File: config.mk
export PLATFORM = ihp-sg13g2
export DESIGN_NAME = uart_mul
export DESIGN_NICKNAME = d
export VERILOG_FILES = /design/src/rtl/uart_mul.sv
export SDC_FILE = /design/constraint.sdc
export NUM_CORES = 1
export LEC_CHECK = 0
export ABC_AREA = 0
export BUFFER_PORTS_ARGS = -buffer_cell sg13g2_buf_1
export CORE_MARGIN = 20
export CORE_UTILIZATION = 35
export CTS_CLUSTER_DIAMETER = 60
export DETAILED_ROUTE_END_ITERATION = 8
export SYNTH_ARGS = -nofsm -noshare
export SYNTH_HDL_FRONTEND = slang
export SYNTH_SLANG_ARGS = --single-unit
File: constraint.sdc
create_clock -name clk -period 8.8 [get_ports clk]
set_clock_uncertainty 0.15 [all_clocks]
set_input_delay 0.88 -clock clk [delete_from_list [all_inputs] [get_ports clk]]
set_output_delay 0.88 -clock clk [all_outputs]
set_load 0.02 [all_outputs]
File: src/rtl/uart_mul.sv
// uart_mul: UART-attached 32x32 multiplier, big-endian operands and result.
// Define UART_MUL_FULL_PRODUCT_EN to return the full 64-bit product.
module uart_mul #(
    parameter int CLK_FREQ_HZ = 12_000_000,
    parameter int BAUD_RATE   = 115_200
) (
    input  logic clk,
    input  logic rst_n,
    input  logic uart_rx,
    output logic uart_tx,
    output logic busy
);
    localparam int CLKS_PER_BIT = CLK_FREQ_HZ / BAUD_RATE;
    localparam int CW = $clog2(CLKS_PER_BIT);
    localparam logic [CW-1:0] FULL = CW'(CLKS_PER_BIT - 1);
    localparam logic [CW-1:0] HALF = CW'(CLKS_PER_BIT / 2 - 1);
`ifdef UART_MUL_FULL_PRODUCT_EN
    localparam int RW = 64;
    localparam int NBYTES = 8;
`else
    localparam int RW = 32;
    localparam int NBYTES = 4;
`endif
    localparam logic [2:0] LAST = 3'(NBYTES - 1);

    typedef enum logic [1:0] {RX_IDLE, RX_START, RX_DATA, RX_STOP} rx_state_e;
    typedef enum logic [1:0] {ST_COLLECT, ST_MULT, ST_SEND} top_state_e;

    rx_state_e       rx_state_q;
    logic            rx_meta_q, rx_sync_q, rx_prev_q;
    logic [CW-1:0]   rx_cnt_q;
    logic [2:0]      rx_bit_q;
    logic [7:0]      rx_shift_q;
    logic            rx_stb_q;

    top_state_e      st_q;
    logic [63:0]     op_q;
    logic [2:0]      byte_cnt_q;
    logic            busy_q;
    logic [RW-1:0]   res_q;
    logic [RW-1:0]   prod;
    logic [7:0]      tx_data_q;
    logic [3:0]      tx_bit_q;
    logic [CW-1:0]   tx_cnt_q;
    logic [2:0]      tx_byte_q;
    logic            tx_q;

`ifdef UART_MUL_FULL_PRODUCT_EN
    assign prod = 64'(op_q[63:32]) * 64'(op_q[31:0]);
`else
    assign prod = op_q[63:32] * op_q[31:0];
`endif

    always_ff @(posedge clk or negedge rst_n) begin
        if (!rst_n) begin
            rx_meta_q  <= 1'b1;
            rx_sync_q  <= 1'b1;
            rx_prev_q  <= 1'b1;
            rx_state_q <= RX_IDLE;
            rx_cnt_q   <= '0;
            rx_bit_q   <= '0;
            rx_shift_q <= '0;
            rx_stb_q   <= 1'b0;
        end else begin
            rx_meta_q <= uart_rx;
            rx_sync_q <= rx_meta_q;
            rx_prev_q <= rx_sync_q;
            rx_stb_q  <= 1'b0;
            unique case (rx_state_q)
                RX_IDLE: begin
                    if (rx_prev_q && !rx_sync_q) begin
                        rx_state_q <= RX_START;
                        rx_cnt_q   <= '0;
                    end
                end
                RX_START: begin
                    if (rx_cnt_q == HALF) begin
                        rx_cnt_q   <= '0;
                        rx_bit_q   <= '0;
                        // A line already back high here was only a glitch
                        rx_state_q <= rx_sync_q ? RX_IDLE : RX_DATA;
                    end else begin
                        rx_cnt_q <= rx_cnt_q + 1'b1;
                    end
                end
                RX_DATA: begin
                    if (rx_cnt_q == FULL) begin
                        rx_cnt_q   <= '0;
                        rx_shift_q <= {rx_sync_q, rx_shift_q[7:1]};
                        rx_bit_q   <= rx_bit_q + 1'b1;
                        if (rx_bit_q == 3'd7) rx_state_q <= RX_STOP;
                    end else begin
                        rx_cnt_q <= rx_cnt_q + 1'b1;
                    end
                end
                RX_STOP: begin
                    if (rx_cnt_q == FULL) begin
                        rx_cnt_q   <= '0;
                        rx_stb_q   <= rx_sync_q;
                        rx_state_q <= RX_IDLE;
                    end else begin
                        rx_cnt_q <= rx_cnt_q + 1'b1;
                    end
                end
                default: rx_state_q <= RX_IDLE;
            endcase
        end
    end

    always_ff @(posedge clk or negedge rst_n) begin
        if (!rst_n) begin
            st_q       <= ST_COLLECT;
            op_q       <= '0;
            byte_cnt_q <= '0;
            busy_q     <= 1'b0;
            res_q      <= '0;
            tx_data_q  <= '0;
            tx_bit_q   <= '0;
            tx_cnt_q   <= '0;
            tx_byte_q  <= '0;
            tx_q       <= 1'b1;
        end else begin
            unique case (st_q)
                ST_COLLECT: begin
                    if (rx_stb_q) begin
                        op_q   <= {op_q[55:0], rx_shift_q};
                        busy_q <= 1'b1;
                        if (byte_cnt_q == 3'd7) begin
                            byte_cnt_q <= '0;
                            st_q       <= ST_MULT;
                        end else begin
                            byte_cnt_q <= byte_cnt_q + 1'b1;
                        end
                    end
                end
                ST_MULT: begin
                    // Start bit of the first reply byte goes out right away
                    res_q     <= prod << 8;
                    tx_data_q <= prod[RW-1 -: 8];
                    tx_q      <= 1'b0;
                    tx_bit_q  <= '0;
                    tx_cnt_q  <= '0;
                    tx_byte_q <= '0;
                    st_q      <= ST_SEND;
                end
                ST_SEND: begin
                    if (tx_cnt_q != FULL) begin
                        tx_cnt_q <= tx_cnt_q + 1'b1;
                    end else begin
                        tx_cnt_q <= '0;
                        if (tx_bit_q == 4'd9) begin
                            if (tx_byte_q == LAST) begin
                                st_q   <= ST_COLLECT;
                                busy_q <= 1'b0;
                            end else begin
                                tx_byte_q <= tx_byte_q + 1'b1;
                                tx_bit_q  <= '0;
                                tx_q      <= 1'b0;
                                tx_data_q <= res_q[RW-1 -: 8];
                                res_q     <= res_q << 8;
                            end
                        end else begin
                            tx_bit_q <= tx_bit_q + 1'b1;
                            if (tx_bit_q == 4'd8) begin
                                tx_q <= 1'b1;
                            end else begin
                                tx_q      <= tx_data_q[0];
                                tx_data_q <= tx_data_q >> 1;
                            end
                        end
                    end
                end
                default: st_q <= ST_COLLECT;
            endcase
        end
    end

    assign uart_tx = tx_q;
    assign busy    = busy_q;
endmodule

==> results.json, run 1 <==
{
  "placedCellCount": 4013,
  "critical_path.endpoint_type": "flop",
  "drt_drc": 0,
  "max-clock-path-buffers": 3,
  "clk_latency_worst_skew_pair_ps": 300,
  "grt_max_degree": 17,
  "synth_top_cell_area_share_pct": 22.9,
  "critical_path_end": "tx_data_q[6]$_DFFE_PN0P_",
  "final-setup-viol-count": 0,
  "clock-root-buffer": "buf_16",
  "htreeDepth": 5,
  "syn-instance-count": 4085,
  "ant_nets": 0,
  "route.vias.total": 24805,
  "internal_power_mw": 1.71,
  "post_route_cells_drive_above_1_share_pct": 1.52,
  "critPathRequiredTime_ps": 8810,
  "relSlewSlack_pct": 83.3,
  "grt_util_all_layers_pct": 7.50,
  "routed_via_density": 6.09,
  "grt_antenna_before_repair": 0,
  "synth_cell_type_count": 36,
  "worst-setup-path-type": "flop to flop",
  "first_global_vias": 23897,
  "timing.critical_path.from": "op_q[33]$_DFFE_PN0P_",
  "synth.most_common_cell": "nand2_1",
  "rrSetupSlack_ps": 3250,
  "clock_sinks": 141,
  "layout.filler_cells": 8816,
  "insertedDiodeCount": 0,
  "min-delay-path-class": "flop to flop",
  "synth.cell_area_um2": 47100,
  "die_height_um": 407,
  "synth_area_leader_cell": "xnor2_1",
  "failing_checks": "fanout limit",
  "count_of_final_max_slew_check_failures": 0,
  "tightestPinTransition_ps": 419,
  "tritoncts": "built",
  "yosys_warnings": 1,
  "syn_avg_cell_area_um2": 11.5,
  "vdd_drop_max_v": 0.00184,
  "sequential_share_of_power_pct": 43.5,
  "floorplan.initialDensity_pct": 35.4,
  "postSynthNetCount": 4088,
  "timing.final.crit_share_pct": 63.1,
  "yosys_most_used_dff": "dfrbpq_1",
  "p_clk_share_pct": 54.3,
  "cp-start-kind": "flop",
  "finalCriticalPeriod_ps": 5550,
  "place_hpwl_um": 80900,
  "floorplan.die.width_um": 407,
  "reg2regPathDepth": 33,
  "power.combinational.fraction_pct": 2.2,
  "final_std_cells_w_o_fill": 4075,
  "worst-endpoint-arrival_ps": 5560,
  "top_level_ports": 5,
  "dieArea_um2": 166000,
  "timing_hold_violations_final": 0,
  "cpMostUsedCell": "o21ai_1",
  "timing.fmax_mhz": 180,
  "postSynthRegisterBits": 141,
  "grt_first_pass_wirelength_um": 151000,
  "post_cts.repair.setup_buffers": 0,
  "number_of_max_fanout_violations_in_the_final_report": 1,
  "cp_slowest_cell": "dfrbpq_1",
  "drv_cap": 0,
  "core_um2": 133000,
  "placed_area_um2": 45900,
  "dr.pass1.iters": 5,
  "power_switching_share_pct": 16.7,
  "setup_tns_ps": 0,
  "top_cells_by_count_synth": "nand2_1 (788), xnor2_1 (742), o21ai_1 (393)",
  "place.gp.congestion": 0.457,
  "synth.area.top_cells": "xnor2_1 (23%), dfrbpq_1 (15%), nand2_1 (12%)",
  "worstReg2RegStart": "op_q[33]$_DFFE_PN0P_",
  "total_leakage_power_nw": 5490,
  "power_switching_mw": 0.344,
  "wl_per_cell_um": 23.9,
  "buffer_ports.inserted": 4,
  "wl_um": 97500,
  "fin_area_um2": 48200,
  "detailed_route_iter0_violations": 1326,
  "grt_setup_unrepaired": "no",
  "finish.net_count": 4067,
  "report.power.total_mw": 2.06,
  "synth-seq-area-share_pct": 14.7,
  "outcome": "finished with violations",
  "final_core_utilization_pct": 36.3,
  "cts-buffers-inserted": 49,
  "cts_hold_buffers": 0,
  "floorplan.rows": 96,
  "worst-path-max-fanout": 8,
  "worst_r2r_endpoint": "tx_data_q[6]$_DFFE_PN0P_",
  "num_tap_cells": 0,
  "globalRouteOverflowTotal": 0,
  "post_cts_resized": 0,
  "pwr_cell_area_nw_per_um2": 42.7,
  "critical-path-max-stage-delay_ps": 260,
  "flow.area_growth_from_synthesis_pct": 2.39,
  "register_clock_pin_slew_on_the_reported_worst_setup_and_hold_paths_ps": 20
}
-- worst min path at each step --
stage | start | end | slack [ps] | cells after the start
floorplan | rx_meta_q$_DFF_PN1_ | rx_sync_q$_DFF_PN1_ | 30 | 0
global placement | rx_meta_q$_DFF_PN1_ | rx_sync_q$_DFF_PN1_ | 40 | 0
detailed placement | rx_meta_q$_DFF_PN1_ | rx_sync_q$_DFF_PN1_ | 40 | 0
CTS | rx_meta_q$_DFF_PN1_ | rx_sync_q$_DFF_PN1_ | 40 | 0
global route | rx_meta_q$_DFF_PN1_ | rx_sync_q$_DFF_PN1_ | 50 | 0
finish | rx_meta_q$_DFF_PN1_ | rx_sync_q$_DFF_PN1_ | 40 | 0
-- power groups by stage --
| stage | registers (mW) | clock network (mW) | logic, mW |
|---|---|---|---|
| after floorplan | 0.894 | 0 | 0.0376 |
| after CTS | 0.895 | 1.12 | 0.0462 |
| after detailed placement | 0.902 | 0 | 0.0458 |
| final | 0.895 | 1.12 | 0.0463 |
| after global placement | 0.901 | 0 | 0.0451 |
| after global routing | 0.897 | 1.16 | 0.0528 |
-- layout by cell type (no fill, tap or decap), drive strengths merged, types with 60 or more instances in the layout --
cell,Yosys,layout
a21o,60,60
a21oi,238,238
a22oi,65,65
and2,140,140
buf,337,314
dfrbpq,141,141
inv,101,114
mux2,92,92
nand2,793,793
nand2b,68,68
nor2,294,294
nor2b,77,77
o21ai,393,393
or2,132,132
xnor2,742,742
xor2,199,199
-- cells by family (layout without fill, tap and decap cells) --
kind of cell	Yosys count	after routing	synth area share, %
flip-flops	141	141	14.7
buffers and inverters	438	428	7.73
AND/OR/NAND/NOR	1697	1697	29.2
XOR/XNOR	941	941	29.0
multiplexers	92	92	3.55
AO/OA/AOI/OAI	776	776	15.9
-- metal layers --
| layer | wire [um] | global-route usage [%] |
|---|---|---|
| Metal5 | 49 | 0 |
| Metal4 | 2720 | 0.0304 |
| Metal3 | 46200 | 13.1 |
| Metal2 | 48500 | 17.3 |
-- sequential cells by signal, summed over array words and instances (netlist names), 4 cells and up --
register	flops
op_q	64
res_q	24
rx_cnt_q	7
rx_shift_q	8
tx_bit_q	4
tx_cnt_q	7
tx_data_q	8
-- critical path, delay by kind of cell, from the launching register on --
kind	cells	cell delay, ps
flops	1	260
xor+xnor	5	740
buf+inv	4	760
compound gates	19	2780
simple gates	5	730
-- cell type report --
type	instances	area, um2	share of cell area, %
clock buffer	49	2220	4.61
clock inverter	13	70.8	0.147
inverter	101	550	1.14
multi-input combinational	3506	36600	75.8
sequential	141	6910	14.3
timing repair buffer	265	1920	3.99
-- through the flow --
| stage | hold WS, ps | worst slack [ps] |
|---|---|---|
| global route | 49.1 | 2630 |
| floorplan | 33.6 | 4360 |
| global placement | 36.0 | 3430 |
| finish | 40.0 | 3250 |
| CTS | 40.9 | 3300 |
| detailed placement | 35.6 | 3310 |
No activity file was read; power rests on OpenSTA's default activity.
==> inputs of run 2 (changes only) <==
clock period = 5.7 ns   (was 8.8 ns; I/O delays follow)
==> results.json, run 2 (synthesis results as in run 1) <==
{
  "tightestPinTransition_ps": 406,
  "ant_nets": 0,
  "worst-endpoint-arrival_ps": 5200,
  "tritoncts": "built",
  "dieArea_um2": 166000,
  "wl_um": 97300,
  "insertedDiodeCount": 0,
  "place_hpwl_um": 81200,
  "route.vias.total": 24908,
  "cp_slowest_cell": "xor2_1",
  "largest_registers": "op_q x64, res_q x24",
  "cp-start-kind": "flop",
  "grt_max_degree": 17,
  "worst-setup-path-type": "flop to flop",
  "buffer_ports.inserted": 4,
  "floorplan.die.width_um": 407,
  "drv_cap": 0,
  "metal2Wirelength_um": 49700,
  "timing.final.crit_share_pct": 91.0,
  "htreeDepth": 5,
  "outcome": "finished with violations",
  "cts-buffers-inserted": 49,
  "worst-path-max-fanout": 8,
  "detailed_route_iter0_violations": 1242,
  "globalRouteOverflowTotal": 0,
  "topRoutingLayerUsed": "Metal5",
  "clk_latency_worst_skew_pair_ps": 310,
  "pwr_cell_area_nw_per_um2": 65.3,
  "clock-root-buffer": "buf_16",
  "wl_metal4_um": 2760,
  "routed_via_density": 6.07,
  "grt_antenna_before_repair": 0,
  "finalCriticalPeriod_ps": 5190,
  "min-delay-path-class": "flop to flop",
  "vdd_drop_max_v": 0.00777,
  "register_clock_pin_slew_on_the_reported_worst_setup_and_hold_paths_ps": 30,
  "fin_area_um2": 48500,
  "die_height_um": 407,
  "max-clock-path-buffers": 3,
  "layout.cells.most_common": "nand2_1",
  "grt_util_all_layers_pct": 7.53,
  "metal3WireLength_um": 44800,
  "critPathRequiredTime_ps": 5720,
  "timing.fmax_mhz": 193,
  "floorplan.initialDensity_pct": 35.4,
  "grt_first_pass_wirelength_um": 152000,
  "num_tap_cells": 0,
  "final-setup-viol-count": 0,
  "dr.pass1.iters": 5,
  "number_of_max_fanout_violations_in_the_final_report": 1,
  "top_level_ports": 5,
  "relSlewSlack_pct": 83.8,
  "clock_sinks": 141,
  "final_std_cells_w_o_fill": 4103,
  "post_route_cells_drive_above_1_share_pct": 1.97,
  "wl_per_cell_um": 23.7,
  "critical_path.endpoint_type": "flop",
  "finish.net_count": 4095,
  "critical-path-max-stage-delay_ps": 260,
  "failing_checks": "fanout limit",
  "flow.area_growth_from_synthesis_pct": 2.90,
  "core_um2": 133000,
  "largest_register_ffs": 64,
  "placed_area_um2": 46100,
  "hold_ws_ps": 45.4,
  "largest_register": "op_q",
  "timing_hold_violations_final": 0,
  "count_of_final_max_slew_check_failures": 0,
  "total_leakage_power_nw": 5480,
  "most_frequent_cells_in_the_layout": "nand2_1 (788), xnor2_1 (742), o21ai_1 (393), nor2_1 (294), buf_1 (275)",
  "rrSetupSlack_ps": 510,
  "drt_drc": 0,
  "first_global_vias": 24053,
  "placedCellCount": 4026,
  "floorplan.rows": 96,
  "place.gp.congestion": 0.463
}
## run 2: changes by cell type in the layout (fill, tap and decap cells not counted), sizes merged
cell / delta
buf: +28
## run 2: area by class of cell
class	count	area [um2]
fill	8814	84600
clock inverter	13	70.8
timing repair buffer	293	2160
sequential	141	6910
inverter	101	550
multi-input combinational	3506	36600
clock buffer	49	2220
## run 2: repair_timing
| action | in CTS | in global routing |
|---|---|---|
| gates resized for setup | 0 | 10 |
| hold buffers | 0 | 0 |
| setup buffers | 0 | 15 |
| hold endpoints to repair | 0 | 0 |
| endpoints found under the setup margin | 0 | 4 |
## run 2: power breakdown
part           internal (mW)  switching [mW]  total [mW]
logic                 0.0216          0.0472      0.0693
registers               1.37          0.0149        1.38
clock network           1.25           0.457        1.71
## run 2: stage by stage
step / utilization [%] / setup slack [ps] / power [mW] / setup TNS (ps)
after CTS: 36.3 / 322 / 3.18 / 0
final: 36.4 / 513 / 3.16 / 0
after floorplan: - / 1260 / 1.44 / 0
after global routing: 36.4 / -26.6 / 3.24 / -26.6
after detailed placement: 34.6 / 364 / 1.46 / 0
after global placement: 34.6 / 481 / 1.46 / 0
## run 2: routing by layer
layer | vias up | global-route usage, %
Metal2 | 11095 | 17.7
Metal5 | - | 0
Metal1 | 13300 | -
Metal3 | 507 | 12.8
Metal4 | 6 | 0.0329
## run 2: path summary, 6_finish.rpt
| check | from | cells past startpoint | end |
|---|---|---|---|
| max | op_q[36]$_DFFE_PN0P_ | 31 | tx_data_q[6]$_DFFE_PN0P_ |
| min | rx_meta_q$_DFF_PN1_ | 0 | rx_sync_q$_DFF_PN1_ |
| max reg2reg | op_q[36]$_DFFE_PN0P_ | 31 | tx_data_q[6]$_DFFE_PN0P_ |
| min reg2reg | rx_meta_q$_DFF_PN1_ | 0 | rx_sync_q$_DFF_PN1_ |
| max in group asynchronous | rst_n | 5 | res_q[17]$_DFFE_PN0P_ |
| min in group asynchronous | rst_n | 1 | op_q[47]$_DFFE_PN0P_ |
## run 2: critical path, delay by kind of cell, from the launching register on
kind            cells  cell delay, ps
compound gates     12            1540
buf+inv             3             620
simple gates        7             930
xor+xnor            9            1540
flops               1             250
==> inputs of run 3 (changes only) <==
BUFFER_PORTS_ARGS = not set   (was -buffer_cell sg13g2_buf_1)
CELL_PAD_IN_SITES_DETAIL_PLACEMENT = 1   (was not set)
CELL_PAD_IN_SITES_GLOBAL_PLACEMENT = 1   (was not set)
DONT_BUFFER_PORTS = 1   (was not set)
PLACE_DENSITY_LB_ADDON = 0.1   (was not set)
==> results.json, run 3 (synthesis results as in run 1) <==
{
  "flow.area_growth_from_synthesis_pct": 2.66,
  "grt_antenna_before_repair": 0,
  "clk_latency_worst_skew_pair_ps": 310,
  "route.vias.total": 24943,
  "pwr_cell_area_nw_per_um2": 65.9,
  "relSlewSlack_pct": 79.7,
  "detailed_route_iter0_violations": 900,
  "largest_registers": "op_q x64, res_q x24",
  "clock_sinks": 141,
  "drv_cap": 0,
  "outcome": "finished with violations",
  "cts-buffers-inserted": 49,
  "floorplan.die.width_um": 407,
  "worst-endpoint-arrival_ps": 5280,
  "layout.filler_cells": 10168,
  "tritoncts": "built",
  "cpMostUsedCell": "o21ai_1",
  "final-setup-viol-count": 0,
  "clock-root-buffer": "buf_16",
  "wl_um": 120000,
  "largest_register": "op_q",
  "grt_util_all_layers_pct": 9.36,
  "floorplan.rows": 96,
  "worst-path-max-fanout": 8,
  "worst_r2r_endpoint": "tx_data_q[6]$_DFFE_PN0P_",
  "buffer_ports.inserted": 0,
  "vdd_drop_max_v": 0.00271,
  "finish.net_count": 4073,
  "worstReg2RegStart": "op_q[2]$_DFFE_PN0P_",
  "core_um2": 133000,
  "setup_tns_ps": 0,
  "reg2regPathDepth": 34,
  "layout.cells.most_common": "nand2_1",
  "globalRouteOverflowTotal": 0,
  "timing_hold_violations_final": 0,
  "instance_count_along_the_most_critical_hold_path": 0,
  "die_height_um": 407,
  "insertedDiodeCount": 0,
  "num_tap_cells": 0,
  "htreeDepth": 5,
  "max-clock-path-buffers": 3,
  "ant_nets": 0,
  "holdPathEnd": "rx_sync_q$_DFF_PN1_",
  "grt_max_degree": 142,
  "min-delay-path-class": "flop to flop",
  "critical-path-max-stage-delay_ps": 230,
  "grt_first_pass_wirelength_um": 181000,
  "placedCellCount": 3999,
  "final_core_utilization_pct": 36.3,
  "dieArea_um2": 166000,
  "floorplan.initialDensity_pct": 35.4,
  "register_clock_pin_slew_on_the_reported_worst_setup_and_hold_paths_ps": 30,
  "post_route_cells_drive_above_1_share_pct": 2.25,
  "finalCriticalPeriod_ps": 5250,
  "total_leakage_power_nw": 5100,
  "worst-setup-path-type": "flop to flop",
  "report.power.total_mw": 3.19,
  "count_of_final_max_slew_check_failures": 0,
  "number_of_max_fanout_violations_in_the_final_report": 1,
  "timing.fmax_mhz": 190,
  "drt_drc": 0,
  "hold_ws_ps": 55.4,
  "cp-start-kind": "flop",
  "tightestPinTransition_ps": 509,
  "cts_hold_buffers": 0,
  "top_level_ports": 5,
  "largest_register_ffs": 64,
  "timing.final.crit_share_pct": 92.2,
  "place_hpwl_um": 99000,
  "rrSetupSlack_ps": 450,
  "critical_path.endpoint_type": "flop",
  "failing_checks": "fanout limit",
  "dr.pass1.iters": 5,
  "cp_slowest_cell": "dfrbpq_1",
  "first_global_vias": 26294,
  "critPathRequiredTime_ps": 5720,
  "place.gp.congestion": 0.455,
  "routed_via_density": 6.11,
  "final_std_cells_w_o_fill": 4081,
  "most_frequent_cells_in_the_layout": "nand2_1 (788), xnor2_1 (742), o21ai_1 (393), nor2_1 (293), buf_1 (245)",
  "wl_per_cell_um": 29.3,
  "timing.hold.worst.start": "rx_meta_q$_DFF_PN1_"
}
[run 3: worst max-delay path by stage]
stage / start / to / slack (ps) / depth (start not counted)
6_report: op_q[2]$_DFFE_PN0P_ / tx_data_q[6]$_DFFE_PN0P_ / 450 / 34
5_1_grt: op_q[3]$_DFFE_PN0P_ / tx_data_q[6]$_DFFE_PN0P_ / -10 / 33
4_1_cts: op_q[2]$_DFFE_PN0P_ / tx_data_q[7]$_DFFE_PN0P_ / 140 / 32
3_5_place_dp: op_q[2]$_DFFE_PN0P_ / tx_data_q[5]$_DFFE_PN0P_ / 130 / 32
3_3_place_gp: op_q[2]$_DFFE_PN0P_ / tx_data_q[5]$_DFFE_PN0P_ / 290 / 32
2_1_floorplan: op_q[3]$_DFFE_PN0P_ / tx_data_q[5]$_DFFE_PN0P_ / 1260 / 36
[run 3: power breakdown]
part           switching [mW]  total (mW)  internal, mW
combinational          0.0343      0.0540        0.0192
clock                   0.496        1.75          1.25
sequential             0.0145        1.38          1.37
[run 3: cell type report]
cell class	instances	area, um2	area share, %
Sequential cell	141	6910	14.3
Timing Repair Buffer	271	2030	4.21
Multi-Input combinational cell	3506	36600	75.6
Clock buffer	49	2220	4.60
Clock inverter	13	70.8	0.146
Inverter	101	550	1.14
[run 3: stage by stage]
step	instance area [um2]	setup WS [ps]
after detailed placement	45900	125
after global placement	45900	286
after floorplan	47100	1260
after CTS	48200	138
after global routing	48400	-14.7
final	48400	446
[run 3: layer usage]
metal	global-route usage, %	wire length [um]
Metal4	0.134	1670
Metal5	0	0
Metal3	16.4	57100
Metal2	21.3	60900
[run 3: critical path: cells and delay by family (launching register included)]
kind                   cells  cell delay [ps]
AND/OR/NAND/NOR            6              840
flip-flops                 1              230
XOR/XNOR                   5              690
buffers and inverters      5              770
AO/OA/AOI/OAI             18             2440
[run 3: repair_timing]
action	CTS	global route
setup endpoints to repair	0	4
endpoints found under the hold margin	0	0
setup buffers	0	20
gates resized for setup	0	9
